$ cat config.mk
export PLATFORM = ihp-sg13g2
export DESIGN_NAME = rx_buffer_read_scheduler
export DESIGN_NICKNAME = d
export VERILOG_FILES = /design/src/rtl/rx_buffer_read_scheduler.sv
export SDC_FILE = /design/constraint.sdc
export NUM_CORES = 1
export LEC_CHECK = 0
export ABC_AREA = 1
export BUFFER_PORTS_ARGS = -buffer_cell sg13g2_buf_4
export CAP_MARGIN = 5
export CORE_MARGIN = 25
export CORE_UTILIZATION = 50
export CTS_CLUSTER_SIZE = 8
export DETAILED_ROUTE_END_ITERATION = 10
export PLACE_DENSITY_LB_ADDON = 0.3
export SYNTH_ARGS = -nofsm -noshare
export SYNTH_HDL_FRONTEND = slang
export SYNTH_SLANG_ARGS = --single-unit
export TNS_END_PERCENT = 100
$ cat constraint.sdc
create_clock -name clk -period 2.65 [get_ports clk]
set_clock_uncertainty 0.2 [all_clocks]
set_input_delay 0.6625 -clock clk [delete_from_list [all_inputs] [get_ports clk]]
set_output_delay 0.6625 -clock clk [all_outputs]
set_load 0.03 [all_outputs]
$ cat src/rtl/rx_buffer_read_scheduler.sv
// Rx packet ring consumer: reads each committed packet's header, issues bounded DMA
// read chunks, then releases the buffer space through a hold-stable extended read pointer.
module rx_buffer_read_scheduler #(
   parameter int AW       = 9,
   parameter int MAX_QW   = 16,
   parameter int HOLD_CYC = 4
) (
   input  logic          clk,
   input  logic          reset_n,
   input  logic          enable,
   input  logic [AW:0]   wr_commit_addr,
   output logic          mem_rd_en,
   output logic [AW-1:0] mem_rd_addr,
   input  logic [63:0]   mem_rd_data,
   output logic          req,
   output logic [AW-1:0] req_addr,
   output logic [7:0]    req_qwords,
   output logic          req_last,
   output logic [31:0]   req_bytes,
   input  logic          req_ack,
   input  logic          chunk_done,
   output logic [AW:0]   rd_addr_extended,
   output logic          rd_addr_change,
   output logic [31:0]   pkt_count,
   output logic          hdr_err,
   output logic          busy
);

   localparam int              AW1        = AW + 1;
   localparam int              TW         = $clog2(2 * HOLD_CYC + 1);
   localparam logic [TW-1:0]   HOLD_T     = TW'(HOLD_CYC);
   localparam logic [TW-1:0]   RELOAD_T   = TW'(2 * HOLD_CYC);
   localparam logic [29:0]     QW_LIMIT   = 30'((1 << AW) - 2);
   localparam logic [AW:0]     RING_WORDS = AW1'(1 << AW);
   localparam logic [7:0]      MAX_LEN    = 8'(MAX_QW);

   typedef enum logic [2:0] {
      IDLE,
      HDR_WAIT,
      REQ,
      DRAIN,
      COMMIT
   } state_t;

   state_t          state;
   state_t          state_next;

   logic [AW:0]     wc_s0;
   logic [AW:0]     wc_s1;
   logic [AW:0]     wc_sync;
   logic [AW:0]     rd_ptr;
   logic [AW:0]     cur;
   logic [AW-1:0]   rem;
   logic [AW:0]     next_ptr;
   logic [31:0]     pkt_bytes;
   logic            pkt_flush;
   logic [AW:0]     outstanding;
   logic [TW-1:0]   hold_timer;

   logic            empty;
   logic [29:0]     hdr_qw;
   logic            hdr_oversize;
   logic            hdr_zero;
   logic [AW:0]     room;
   logic [7:0]      chunk_len;
   logic            chunk_last;
   logic            out_inc;
   logic            out_dec;
   logic            commit_fire;

   assign empty        = (wc_sync == rd_ptr);
   assign hdr_qw       = 30'(({1'b0, mem_rd_data[63:32]} + 33'd7) >> 3);
   assign hdr_oversize = (hdr_qw > QW_LIMIT);
   assign hdr_zero     = (hdr_qw == 30'd0);
   assign out_inc      = (state == REQ) && req_ack;
   assign out_dec      = chunk_done && (outstanding != '0);
   assign commit_fire  = (state == COMMIT) && (hold_timer == '0);

   // Chunk length is the smallest of what is left, the DMA limit and the room before the ring end.
   always_comb begin
      room      = RING_WORDS - {1'b0, cur[AW-1:0]};
      chunk_len = MAX_LEN;
      if (32'(rem) < 32'(chunk_len)) begin
         chunk_len = 8'(rem);
      end
      if (32'(room) < 32'(chunk_len)) begin
         chunk_len = 8'(room);
      end
      chunk_last = (32'(chunk_len) == 32'(rem));
   end

   always_ff @(posedge clk or negedge reset_n) begin
      if (!reset_n) begin
         state <= IDLE;
      end else begin
         state <= state_next;
      end
   end

   always_comb begin
      state_next = state;
      case (state)
         IDLE: begin
            if (enable && !empty) begin
               state_next = HDR_WAIT;
            end
         end
         HDR_WAIT: begin
            if (hdr_oversize || hdr_zero) begin
               state_next = COMMIT;
            end else begin
               state_next = REQ;
            end
         end
         REQ: begin
            if (req_ack && chunk_last) begin
               state_next = DRAIN;
            end
         end
         DRAIN: begin
            if (outstanding == '0) begin
               state_next = COMMIT;
            end
         end
         COMMIT: begin
            if (hold_timer == '0) begin
               state_next = IDLE;
            end
         end
         default: state_next = IDLE;
      endcase
   end

   always_comb begin
      mem_rd_en      = 1'b0;
      mem_rd_addr    = '0;
      req            = 1'b0;
      req_addr       = '0;
      req_qwords     = '0;
      req_last       = 1'b0;
      req_bytes      = '0;
      busy           = (state != IDLE);
      rd_addr_change = (hold_timer > HOLD_T);
      case (state)
         IDLE: begin
            if (enable && !empty) begin
               mem_rd_en   = 1'b1;
               mem_rd_addr = rd_ptr[AW-1:0];
            end
         end
         REQ: begin
            req        = 1'b1;
            req_addr   = cur[AW-1:0];
            req_qwords = chunk_len;
            req_last   = chunk_last;
            req_bytes  = pkt_bytes;
         end
         default: begin
         end
      endcase
   end

   // The commit address crosses clock domains; only a value seen on two consecutive samples is trusted.
   always_ff @(posedge clk or negedge reset_n) begin
      if (!reset_n) begin
         wc_s0   <= '0;
         wc_s1   <= '0;
         wc_sync <= '0;
      end else begin
         wc_s0 <= wr_commit_addr;
         wc_s1 <= wc_s0;
         if (wc_s1 == wc_s0) begin
            wc_sync <= wc_s1;
         end
      end
   end

   always_ff @(posedge clk or negedge reset_n) begin
      if (!reset_n) begin
         outstanding <= '0;
      end else if (out_inc && !out_dec) begin
         outstanding <= outstanding + AW1'(1);
      end else if (!out_inc && out_dec) begin
         outstanding <= outstanding - AW1'(1);
      end
   end

   // The released pointer may only move once the previous strobe high/low window has expired.
   always_ff @(posedge clk or negedge reset_n) begin
      if (!reset_n) begin
         hold_timer <= '0;
      end else if (commit_fire) begin
         hold_timer <= RELOAD_T;
      end else if (hold_timer != '0) begin
         hold_timer <= hold_timer - TW'(1);
      end
   end

   always_ff @(posedge clk or negedge reset_n) begin
      if (!reset_n) begin
         rd_ptr           <= '0;
         cur              <= '0;
         rem              <= '0;
         next_ptr         <= '0;
         pkt_bytes        <= '0;
         pkt_flush        <= 1'b0;
         rd_addr_extended <= '0;
         pkt_count        <= '0;
         hdr_err          <= 1'b0;
      end else begin
         case (state)
            HDR_WAIT: begin
               pkt_bytes <= mem_rd_data[63:32];
               if (hdr_oversize) begin
                  hdr_err   <= 1'b1;
                  rd_ptr    <= wc_sync;
                  next_ptr  <= wc_sync;
                  pkt_flush <= 1'b1;
               end else if (hdr_zero) begin
                  next_ptr  <= rd_ptr + AW1'(1);
                  pkt_flush <= 1'b0;
               end else begin
                  cur       <= rd_ptr + AW1'(1);
                  rem       <= hdr_qw[AW-1:0];
                  next_ptr  <= rd_ptr + AW1'(1) + hdr_qw[AW:0];
                  pkt_flush <= 1'b0;
               end
            end
            REQ: begin
               if (req_ack) begin
                  cur <= cur + AW1'(chunk_len);
                  rem <= rem - AW'(chunk_len);
               end
            end
            COMMIT: begin
               if (hold_timer == '0) begin
                  rd_addr_extended <= next_ptr;
                  rd_ptr           <= next_ptr;
                  if (!pkt_flush) begin
                     pkt_count <= pkt_count + 32'd1;
                  end
               end
            end
            default: begin
            end
         endcase
      end
   end

endmodule

==> run summary, run 1 <==
Outcome: finished with violations
Violated checks: fanout limit, setup timing
Post-place setup slack: -0.168 ns
Final Slew Violations: 0
Start point of the critical path: rem[4]
Library cell appearing most often on the critical path: sg13g2_nand2_2
Max_slew headroom: 0.893
Number of buffers inserted during clock tree synthesis: 49
1st-iter DRT viols: 449
Post-route antenna net violation count: 0
Post-layout nets: 1,543
DR vias: 8,230
Clock period minus final worst setup slack: 3.08 ns
Grt Metal2 use: 0.231
Aggregate global-route resource usage: 0.0889
Largest delay contributor family on the critical path: simple AND/OR/NAND/NOR gates
Hold buffers post-CTS: 0
Number of top-level pins: 185
Final Routed Wirelength: 35,500 µm
Total length of routed Metal4 wires: 1390 µm
Data arrival, critical path: 2.22 ns
Die extent in y: 230 µm
Detailed-routing wirelength on Metal2: 20,000 µm
Clock Root Buffer: sg13g2_buf_8
Max rail drop VDD: 6700 µV
Residual DRC count: 0
Max-cap check violation count: 0
Pins over their fanout limit: 1
Final Instance Count excl. Fillers: 1,463
Clock tree buffer depth: 3
Pin count of the biggest net entering global routing: 17
Placeable core area: 31,900 µm²
Crit-path max cell delay: 0.20 ns
Reg clk slew, reported paths: 0.03 ns
Fmax: 325 MHz
Final weighted congestion in routability-driven placement: 0.515
Clock insertion delay at the later pin of the skew report: 0.37 ns
Cell types occupying the most area after synthesis: sg13g2_dfrbpq_1, sg13g2_nand2_1, sg13g2_o21ai_1
Worst Hold Launch: wc_s0[1]
Crit Reg-Reg Startpoint: rem[4]
Kind of end point of the critical path: primary output
RSZ-0062 raised after global routing: yes
Pwr/cell area: 403 nW/µm²
Count of placed standard cells including taps: 1,364
Post-route clock period utilization: 1.16
Synth area leader: sg13g2_dfrbpq_1
Initial Utilization: 0.509
Commonest cells after routing, fill and taps aside: sg13g2_buf_1, sg13g2_nand2_1, sg13g2_dfrbpq_1, sg13g2_buf_4, sg13g2_inv_1
Sequential fraction of the synthesis area: 0.486
Count of buffer and inverter cells on the critical path: 4
Post-synth design cell area: 16,200 µm²
Count of input and output buffers: 149
Path category of the worst min-delay check: reg -> reg
Standard-cell row count: 47
Width of the chip: 230 µm
Highest-delay cell along the critical path: sg13g2_nand3_1
Count of inserted tapcells: 0
Die area: 53,000 µm²
Metal4 Resource Use GR: 0.00618
Cell count after synthesis: 1,095
Cell variety after synth: 32
Number of antenna violations at the first check in global routing: 0
Crit Path Class: reg -> out
Static power due to leakage: 806 nW
Startpoint kind of the worst setup timing path: register
Fraction of layout cells with a size suffix above 1: 0.220
Metal3 routed wirelength: 14,000 µm
TritonCTS clock tree: done
Mean post-synth cell area: 14.8 µm²
Share of Yosys cell area claimed by the top area cell type: 0.486
Metal3 track demand over resource: 0.130
Total iterations of the first detailed-routing run: 7
Number of global-route vias before repair: 8,401
Global-route wire length before repair: 54,400 µm
Final Hold Slack: 0.0120 ns
Setup slack of the critical path after layout: -0.430 ns
H-Tree Depth: 5
Overflow after GRT: 0
Number of clock sinks: 161
Hold Violations, Final: 0
N_diodes: 0
Final setup violation count: 4
Highest-utilization routing layer at the global route stage: Metal2
Cells traversed along the worst timing path: inv_1 > nand3_1 > nor3_1 > nand2_1 > nand2_2 > nand2_2 > nand2_2 > nand2_2 > nor2b_2 > nand2_2 > nand2_2 > inv_2 > nand2_2 > o21ai_1 > nor3_2 > nand3_1 > buf_1 > nor2_2 > buf_8
Routed wirelength normalized by instance count: 24.2 µm
Number of synthesis warnings: 1
Post-synthesis register bit count: 161
Detail-routed via count per cell: 5.63
Synthesis-to-layout area growth: 33.6%
Post-Route Setup TNS: -0.647 ns
Worst slew pin tran: 0.267 ns
Commonest non-fill, non-tap cell in the layout: sg13g2_buf_1
Crit Path Max Fanout: 6
Detailed-placement wirelength estimate: 27,600 µm
Endpoint required time on the critical path: 1.79 ns
-- worst paths after layout --
| path | endpoint | slack [ns] | cells after the start |
|---|---|---|---|
| worst max register to register | rem[7] | 0.11 | 24 |
| worst min-delay path | wc_s1[1] | 0.01 | 0 |
| worst max-delay path | req_last | -0.43 | 19 |
| worst min register to register | wc_s1[1] | 0.01 | 0 |
| min in group asynchronous | pkt_count[14] | 0.45 | 2 |
| max in group asynchronous | rd_ptr[1] | 1.31 | 4 |
-- kinds of logic (layout without fill, tap and decap cells) --
logic type / Yosys count / in the layout / synth area share
AOI/OAI and AO/OA: 160 / 160 / 0.0931
other: 1 / 3 / 0.000447
and+or+nand+nor: 499 / 499 / 0.257
muxes: 15 / 15 / 0.0168
buffers and inverters: 172 / 538 / 0.0689
DFF: 161 / 161 / 0.486
xor gates and xnor gates: 87 / 87 / 0.0779
-- power breakdown --
group	switching (mW)	internal [mW]
clock	0.794	1.79
combinational	1.03	0.830
sequential	0.240	4.05
-- through the flow --
stage	cell area (µm²)	total power, mW	util
after floorplan	16400	5.43	-
after global placement	19300	6.06	0.605
after detailed placement	19300	6.12	0.605
after CTS	21300	8.74	0.668
after global routing	21700	9.13	0.680
final	21700	8.74	0.680
-- cells in the mapped netlist --
cell / instances
sg13g2_nand2_1: 190
sg13g2_dfrbpq_1: 161
sg13g2_inv_1: 122
sg13g2_nor2_1: 102
sg13g2_o21ai_1: 99
sg13g2_xnor2_1: 61
sg13g2_nand3_1: 52
sg13g2_nor2b_1: 48
sg13g2_a21oi_1: 40
sg13g2_buf_1: 33
sg13g2_xor2_1: 26
sg13g2_nand4_1: 24
sg13g2_nand2b_1: 23
sg13g2_nor3_1: 17
sg13g2_mux2_1: 15
sg13g2_a22oi_1: 14
sg13g2_nor2_2: 10
sg13g2_nand3b_1: 8
sg13g2_nor4_1: 8
sg13g2_nand2_2: 7
sg13g2_a221oi_1: 5
sg13g2_inv_2: 5
sg13g2_and3_1: 4
sg13g2_buf_4: 4
sg13g2_buf_2: 3
sg13g2_buf_8: 3
sg13g2_a21o_1: 2
sg13g2_and2_1: 2
sg13g2_inv_4: 2
sg13g2_nor2b_2: 2
sg13g2_nor4_2: 2
sg13g2_tielo: 1
-- per-layer routing --
metal / share of wire / vias to the layer above
Metal1: - / 4413
Metal5: 0.0011 / -
Metal4: 0.039 / 3
Metal3: 0.40 / 189
Metal2: 0.56 / 3625
-- flip-flops by register name, indices dropped and copies added, names as in the netlist --
register          count
next_ptr             10
outstanding          10
wc_sync              10
wc_s1                10
cur                   9
hdr_err               1
rd_ptr               10
hold_timer            4
pkt_flush             1
wc_s0                10
state                 3
rd_addr_extended     10
rem                   9
pkt_count            32
pkt_bytes            32
-- what timing repair did --
item	in CTS	in global routing
setup endpoints to repair	7	56
setup buffers	56	29
endpoints found under the hold margin	0	0
gates resized for setup	25	67
pin swaps	14	47
cloned	0	0
-- cell type report --
cell class	count	area (µm²)
clock buffer	49	1500
clock inverter	1	5.44
fill	1558	10200
inverter	129	762
multi-input combinational	761	7440
sequential	161	7890
tie	3	21.8
timing repair buffer	359	4050
(Power assumes the default switching activity.)
==> run 2, diff against run 1 <==
--- a/config.mk
+++ b/config.mk
@@ -13,6 +13,7 @@
 export CTS_CLUSTER_SIZE = 8
 export DETAILED_ROUTE_END_ITERATION = 10
 export PLACE_DENSITY_LB_ADDON = 0.3
+export SKIP_LAST_GASP = 1
 export SYNTH_ARGS = -nofsm -noshare
 export SYNTH_HDL_FRONTEND = slang
 export SYNTH_SLANG_ARGS = --single-unit
==> run 2 against run 1 <==
  * The run still ends with fanout limit, setup timing unresolved
  * Fmax decreased by 0.53%
  * Final cell count decreased by 0.21%
  * Count of clock-buffer cells in the layout unchanged
  * Clock power about the same
  * Die area unchanged
  * Total power decreased by 0.14%
  * Utilization decreased by 0.93 points
  * Critical path depth unchanged
  * Largest cell class unchanged
  * Largest power group unchanged
==> run summary, run 2 (synthesis results as in run 1) <==
Outcome: finished with violations (unchanged)
Violated checks: fanout limit, setup timing (unchanged)
Routed wirelength normalized by instance count: 24.1 µm (was 24.2 µm)
Number of clock sinks: 161 (unchanged)
Final Routed Wirelength: 35,200 µm (was 35,500 µm)
Crit Path Class: reg -> out (unchanged)
Max rail drop VDD: 6690 µV (was 6700 µV)
Final core utilization: 0.670 (was 0.680)
Standard-cell row count: 47 (unchanged)
Path category of the worst min-delay check: reg -> reg (unchanged)
Commonest cells after routing, fill and taps aside: sg13g2_buf_1, sg13g2_nand2_1, sg13g2_dfrbpq_1, sg13g2_buf_4, sg13g2_inv_1 (unchanged)
Detail-routed via count per cell: 5.65 (was 5.63)
Static power due to leakage: 817 nW (was 806 nW)
Crit Path Max Fanout: 6 (unchanged)
Data arrival, critical path: 2.23 ns (was 2.22 ns)
Reg clk slew, reported paths: 0.03 ns (about the same)
Count of input and output buffers: 149 (unchanged)
Cells traversed along the worst timing path: inv_1 > nand3_1 > nor3_1 > nand2_1 > nand2_2 > nand2_2 > nand2_2 > nand2_2 > nor2b_2 > nand2_2 > nand2_2 > inv_2 > nand2_2 > o21ai_1 > nor3_2 > nand3_1 > buf_1 > nor2_2 > buf_8 (unchanged)
Max_slew headroom: 0.893 (about the same)
Post-route clock period utilization: 1.17 (was 1.16)
Post-layout nets: 1,540 (was 1,543)
Post-layout instance area: 21,400 µm² (was 21,700 µm²)
Switching part of the total power: 0.237 (about the same)
N_diodes: 0 (unchanged)
Initial Utilization: 0.509 (unchanged)
Part of the total power dissipated in sequential elements: 0.492 (was 0.491)
Number of antenna violations at the first check in global routing: 0 (unchanged)
Final Instance Count excl. Fillers: 1,460 (was 1,463)
H-Tree Depth: 5 (unchanged)
Internal Power: 6.66 mW (was 6.67 mW)
Pin count of the biggest net entering global routing: 17 (unchanged)
Detailed-placement wirelength estimate: 27,600 µm (unchanged)
Overflow after GRT: 0 (unchanged)
Fraction of layout cells with a size suffix above 1: 0.210 (was 0.220)
Final Slew Violations: 0 (unchanged)
Kind of end point of the critical path: primary output (unchanged)
Clock tree buffer depth: 3 (unchanged)
Number of global-route vias before repair: 8,404 (was 8,401)
Instance area at placement: 19,300 µm² (unchanged)
Clock Root Buffer: sg13g2_buf_8 (unchanged)
TritonCTS clock tree: done (unchanged)
Crit-path max cell delay: 0.20 ns (about the same)
Startpoint kind of the worst setup timing path: register (unchanged)
Commonest non-fill, non-tap cell in the layout: sg13g2_buf_1 (unchanged)
Count of placed standard cells including taps: 1,364 (unchanged)
Library cell appearing most often on the critical path: sg13g2_nand2_2 (unchanged)
DR vias: 8,242 (was 8,230)
Number of buffers inserted during clock tree synthesis: 49 (unchanged)
Placeable core area: 31,900 µm² (unchanged)
1st-iter DRT viols: 452 (was 449)
Hold buffers post-CTS: 0 (unchanged)
Tot Pwr: 8.73 mW (was 8.74 mW)
Share of power burned in combinational logic: 0.213 (about the same)
Worst slew pin tran: 0.268 ns (was 0.267 ns)
Biggest regs: pkt_bytes x32, pkt_count x32 (unchanged)
Fmax: 323 MHz (was 325 MHz)
Pins over their fanout limit: 1 (unchanged)
RSZ-0062 raised after global routing: yes (unchanged)
Max-cap check violation count: 0 (unchanged)
Highest-delay cell along the critical path: sg13g2_nand3_1 (unchanged)
Die extent in y: 230 µm (unchanged)
Final weighted congestion in routability-driven placement: 0.515 (unchanged)
Global-route wire length before repair: 54,400 µm (about the same)
Die area: 53,000 µm² (unchanged)
Aggregate global-route resource usage: 0.0889 (unchanged)
Pwr/cell area: 408 nW/µm² (was 403 nW/µm²)
Clock network fraction of design power: 0.296 (about the same)
Synthesis-to-layout area growth: 31.8% (was 33.6%)
Clock insertion delay at the later pin of the skew report: 0.37 ns (about the same)
Hold Violations, Final: 0 (unchanged)
Endpoint required time on the critical path: 1.79 ns (about the same)
Setup slack of the critical path after layout: -0.446 ns (was -0.430 ns)
Number of top-level pins: 185 (unchanged)
Final setup violation count: 5 (was 4)
Post-route antenna net violation count: 0 (unchanged)
Clock period minus final worst setup slack: 3.10 ns (was 3.08 ns)
Residual DRC count: 0 (unchanged)
Count of inserted tapcells: 0 (unchanged)
Total iterations of the first detailed-routing run: 5 (was 7)
Width of the chip: 230 µm (unchanged)
Sw power: 2.07 mW (about the same)
## run 2: metrics by stage
step | hold slack, ns | TNS (ns) | setup WS (ns)
6_report | 0.0120 | -0.709 | -0.446
5_1_grt | 0.0210 | -3.61 | -0.648
4_1_cts | 0.0146 | -3.36 | -0.327
3_5_place_dp | 0.00678 | -4.21 | -0.168
3_3_place_gp | 0.00606 | -3.33 | -0.146
2_1_floorplan | 0.000524 | -0.875 | -0.0967
## run 2: power groups by stage
stage               sequential (mW)  clock [mW]  combinational (mW)
floorplan                      4.29           0                1.14
finish                         4.29        2.58                1.86
global route                   4.33        2.72                2.06
CTS                            4.29        2.62                1.83
detailed placement             4.32           0                1.80
global placement               4.30           0                1.76
## run 2: timing repair
item | in CTS | in global routing
pin swaps | 14 | 31
hold endpoints to repair | 0 | 0
resized for setup | 23 | 36
setup endpoints to repair | 7 | 56
setup buffers | 56 | 23
## run 2: metal layers
| layer | wire, µm | global-route usage |
|---|---|---|
| Metal4 | 1540 | 0.00618 |
| Metal5 | 53 | 0 |
| Metal3 | 13900 | 0.130 |
| Metal2 | 19700 | 0.231 |
## run 2: layout make-up
type | count | area, µm²
clock buffer | 49 | 1500
clock inverter | 1 | 5.44
fill | 1576 | 10500
inverter | 129 | 755
multi-input combinational | 761 | 7400
sequential | 161 | 7890
tie | 3 | 21.8
timing repair buffer | 356 | 3800
## run 2: final timing paths
kind                       startpoint       endpoint  slack (ns)  cells after the start
setup / recovery               rem[4]       req_last       -0.45                     19
hold / removal               wc_s0[1]       wc_s1[1]        0.01                      0
setup reg to reg               rem[4]         cur[7]        0.03                     26
hold reg to reg              wc_s0[1]       wc_s1[1]        0.01                      0
max in group asynchronous     reset_n      rd_ptr[1]        1.31                      4
min in group asynchronous     reset_n  pkt_count[14]        0.45                      2
## run 2: critical path: cells and delay by family (launching register included)
family | cells | cell delay (ns)
AOI/OAI and AO/OA | 1 | 0.09
and+or+nand+nor | 14 | 1.23
buffers and inverters | 4 | 0.34
DFF | 1 | 0.18
==> run 3, diff against run 2 <==
--- a/config.mk
+++ b/config.mk
@@ -9,10 +9,11 @@
 export BUFFER_PORTS_ARGS = -buffer_cell sg13g2_buf_4
 export CAP_MARGIN = 5
 export CORE_MARGIN = 25
-export CORE_UTILIZATION = 50
+export CORE_UTILIZATION = 51
 export CTS_CLUSTER_SIZE = 8
 export DETAILED_ROUTE_END_ITERATION = 10
 export PLACE_DENSITY_LB_ADDON = 0.3
+export SETUP_SLACK_MARGIN = 0.2
 export SKIP_LAST_GASP = 1
 export SYNTH_ARGS = -nofsm -noshare
 export SYNTH_HDL_FRONTEND = slang
==> run 3 against run 2 <==
  * The run still ends with fanout limit, setup timing unresolved
  * Worst hold slack got worse by 0.0029 ns
  * Critical path type is now reg -> reg
  * Largest power group unchanged
  * Total power rose by 2.3%
  * Sequential cell count did not move
==> run summary, run 3 (synthesis results as in run 1) <==
Kind of end point of the critical path: register (was primary output)
Crit Path Class: reg -> reg (was reg -> out)
DR vias: 9,107 (was 8,242)
Width of the chip: 228 µm (was 230 µm)
Final weighted congestion in routability-driven placement: 0.534 (was 0.515)
Standard-cell row count: 46 (was 47)
Hold Violations, Final: 0 (unchanged)
Crit-path max cell delay: 0.19 ns (was 0.20 ns)
Highest-delay cell along the critical path: sg13g2_dfrbpq_2 (was sg13g2_nand3_1)
Startpoint kind of the worst setup timing path: register (unchanged)
Final Slew Violations: 0 (unchanged)
Max rail drop VDD: 8310 µV (was 6690 µV)
Pwr/cell area: 393 nW/µm² (was 408 nW/µm²)
Detailed-placement wirelength estimate: 27,600 µm (about the same)
Initial Utilization: 0.525 (was 0.509)
Commonest cells after routing, fill and taps aside: sg13g2_buf_1, sg13g2_nand2_1, sg13g2_buf_4, sg13g2_dfrbpq_1, sg13g2_inv_1 (was sg13g2_buf_1, sg13g2_nand2_1, sg13g2_dfrbpq_1, sg13g2_buf_4, sg13g2_inv_1)
Aggregate global-route resource usage: 0.0965 (was 0.0889)
Data arrival, critical path: 3.11 ns (was 2.23 ns)
1st-iter DRT viols: 504 (was 452)
Post-layout nets: 1,645 (was 1,540)
Final Routed Wirelength: 40,400 µm (was 35,200 µm)
Synthesis-to-layout area growth: 40.0% (was 31.8%)
Hold buffers post-CTS: 0 (unchanged)
Pin count of the biggest net entering global routing: 17 (unchanged)
Max-cap check violation count: 0 (unchanged)
Overflow after GRT: 0 (unchanged)
Final Hold Slack: 0.00916 ns (was 0.0120 ns)
Clock tree buffer depth: 3 (unchanged)
H-Tree Depth: 5 (unchanged)
Die area: 52,100 µm² (was 53,000 µm²)
Post-route clock period utilization: 1.16 (was 1.17)
Routed wirelength normalized by instance count: 25.8 µm (was 24.1 µm)
Worst slew pin tran: 0.254 ns (was 0.268 ns)
Max_slew headroom: 0.899 (was 0.893)
Number of global-route vias before repair: 8,713 (was 8,404)
Clock Root Buffer: sg13g2_buf_8 (unchanged)
Detail-routed via count per cell: 5.82 (was 5.65)
Endpoint required time on the critical path: 2.70 ns (was 1.79 ns)
Outcome: finished with violations (unchanged)
Crit Path Max Fanout: 5 (was 6)
Count of inserted tapcells: 0 (unchanged)
Fmax: 327 MHz (was 323 MHz)
Number of top-level pins: 185 (unchanged)
Number of buffers inserted during clock tree synthesis: 49 (unchanged)
Pins over their fanout limit: 1 (unchanged)
Post-route antenna net violation count: 0 (unchanged)
Commonest non-fill, non-tap cell in the layout: sg13g2_buf_1 (unchanged)
Residual DRC count: 0 (unchanged)
N_diodes: 0 (unchanged)
Placeable core area: 30,900 µm² (was 31,900 µm²)
Path category of the worst min-delay check: reg -> reg (unchanged)
Fraction of layout cells with a size suffix above 1: 0.260 (was 0.210)
RSZ-0062 raised after global routing: yes (unchanged)
Number of clock sinks: 161 (unchanged)
Library cell appearing most often on the critical path: sg13g2_buf_1 (was sg13g2_nand2_2)
Setup slack of the critical path after layout: -0.411 ns (was -0.446 ns)
TritonCTS clock tree: done (unchanged)
Tot Pwr: 8.93 mW (was 8.73 mW)
Final setup violation count: 20 (was 5)
Biggest regs: pkt_bytes x32, pkt_count x32 (unchanged)
Number of antenna violations at the first check in global routing: 0 (unchanged)
Global-route wire length before repair: 58,100 µm (was 54,400 µm)
Die extent in y: 228 µm (was 230 µm)
Clock period minus final worst setup slack: 3.06 ns (was 3.10 ns)
Count of input and output buffers: 149 (unchanged)
Violated checks: fanout limit, setup timing (unchanged)
Total iterations of the first detailed-routing run: 5 (unchanged)
Clock insertion delay at the later pin of the skew report: 0.37 ns (about the same)
Static power due to leakage: 715 nW (was 817 nW)
Reg clk slew, reported paths: 0.03 ns (about the same)
## run 3: cell types whose count changed in the layout (fill, tap and decap cells not counted), moves of 4 or more
cell	delta
sg13g2_buf_1	+57
sg13g2_buf_2	+36
sg13g2_nand2_1	-14
sg13g2_nand2_2	+14
sg13g2_dfrbpq_1	-12
sg13g2_dfrbpq_2	+12
sg13g2_buf_8	+11
sg13g2_inv_1	-8
sg13g2_nor2_1	-8
sg13g2_nor2_2	+8
sg13g2_inv_2	+6
sg13g2_buf_16	+4
## run 3: repair_timing
action | 4_1_cts | 5_1_grt
pin swaps | 25 | 68
setup endpoints to repair | 78 | 102
resized for setup | 56 | 116
setup buffers | 101 | 64
## run 3: layout make-up
class,instances,area [µm²]
fill,1307,8170
clock inverter,1,5.44
clock buffer,49,1500
timing repair buffer,461,4940
sequential,161,7920
multi-input combinational,761,7540
tie,3,21.8
inverter,129,784
## run 3: path summary, 6_finish.rpt
| check | startpoint | to | slack [ns] | depth (start not counted) |
|---|---|---|---|---|
| hold reg to reg | wc_s0[7] | wc_s1[7] | 0.009 | 0 |
| min in group asynchronous | reset_n | rd_addr_extended[1] | 0.41 | 2 |
| setup reg to reg | rem[8] | state[1] | -0.41 | 30 |
| max in group asynchronous | reset_n | pkt_bytes[30] | 1.26 | 4 |
| hold / removal | wc_s0[7] | wc_s1[7] | 0.009 | 0 |
| setup / recovery | rem[8] | state[1] | -0.41 | 30 |
## run 3: worst max-delay path: cells and delay by family, from the launching register on
kind	cells	cell delay, ns
AND/OR/NAND/NOR	16	1.43
buffers and inverters	12	0.90
AO/OA/AOI/OAI	2	0.21
flip-flops	1	0.19
## run 3: through the flow
stage	util	setup WS, ns	setup TNS (ns)	std cells	cell area, µm²
after floorplan	-	-0.0967	-0.874	1097	16400
after global placement	0.623	-0.171	-4.09	1350	19200
after detailed placement	0.623	-0.228	-6.27	1350	19200
after CTS	0.706	-0.238	-1.29	1501	21800
after global routing	0.736	-0.672	-9.47	1565	22700
final	0.736	-0.411	-4.73	1565	22700
## run 3: per-layer routing
layer / wire (µm) / track usage / share of wire / vias to the layer above
Metal5: 7 / 0 / 0.00017 / -
Metal4: 2420 / 0.00380 / 0.060 / 2
Metal3: 15500 / 0.139 / 0.38 / 388
Metal2: 22400 / 0.257 / 0.56 / 4112
Metal1: - / - / - / 4605
## run 3: power by group
group | total (mW) | switching (mW) | internal (mW)
Combinational | 2.01 | 1.08 | 0.931
Sequential | 4.29 | 0.240 | 4.05
Clock | 2.63 | 0.837 | 1.79
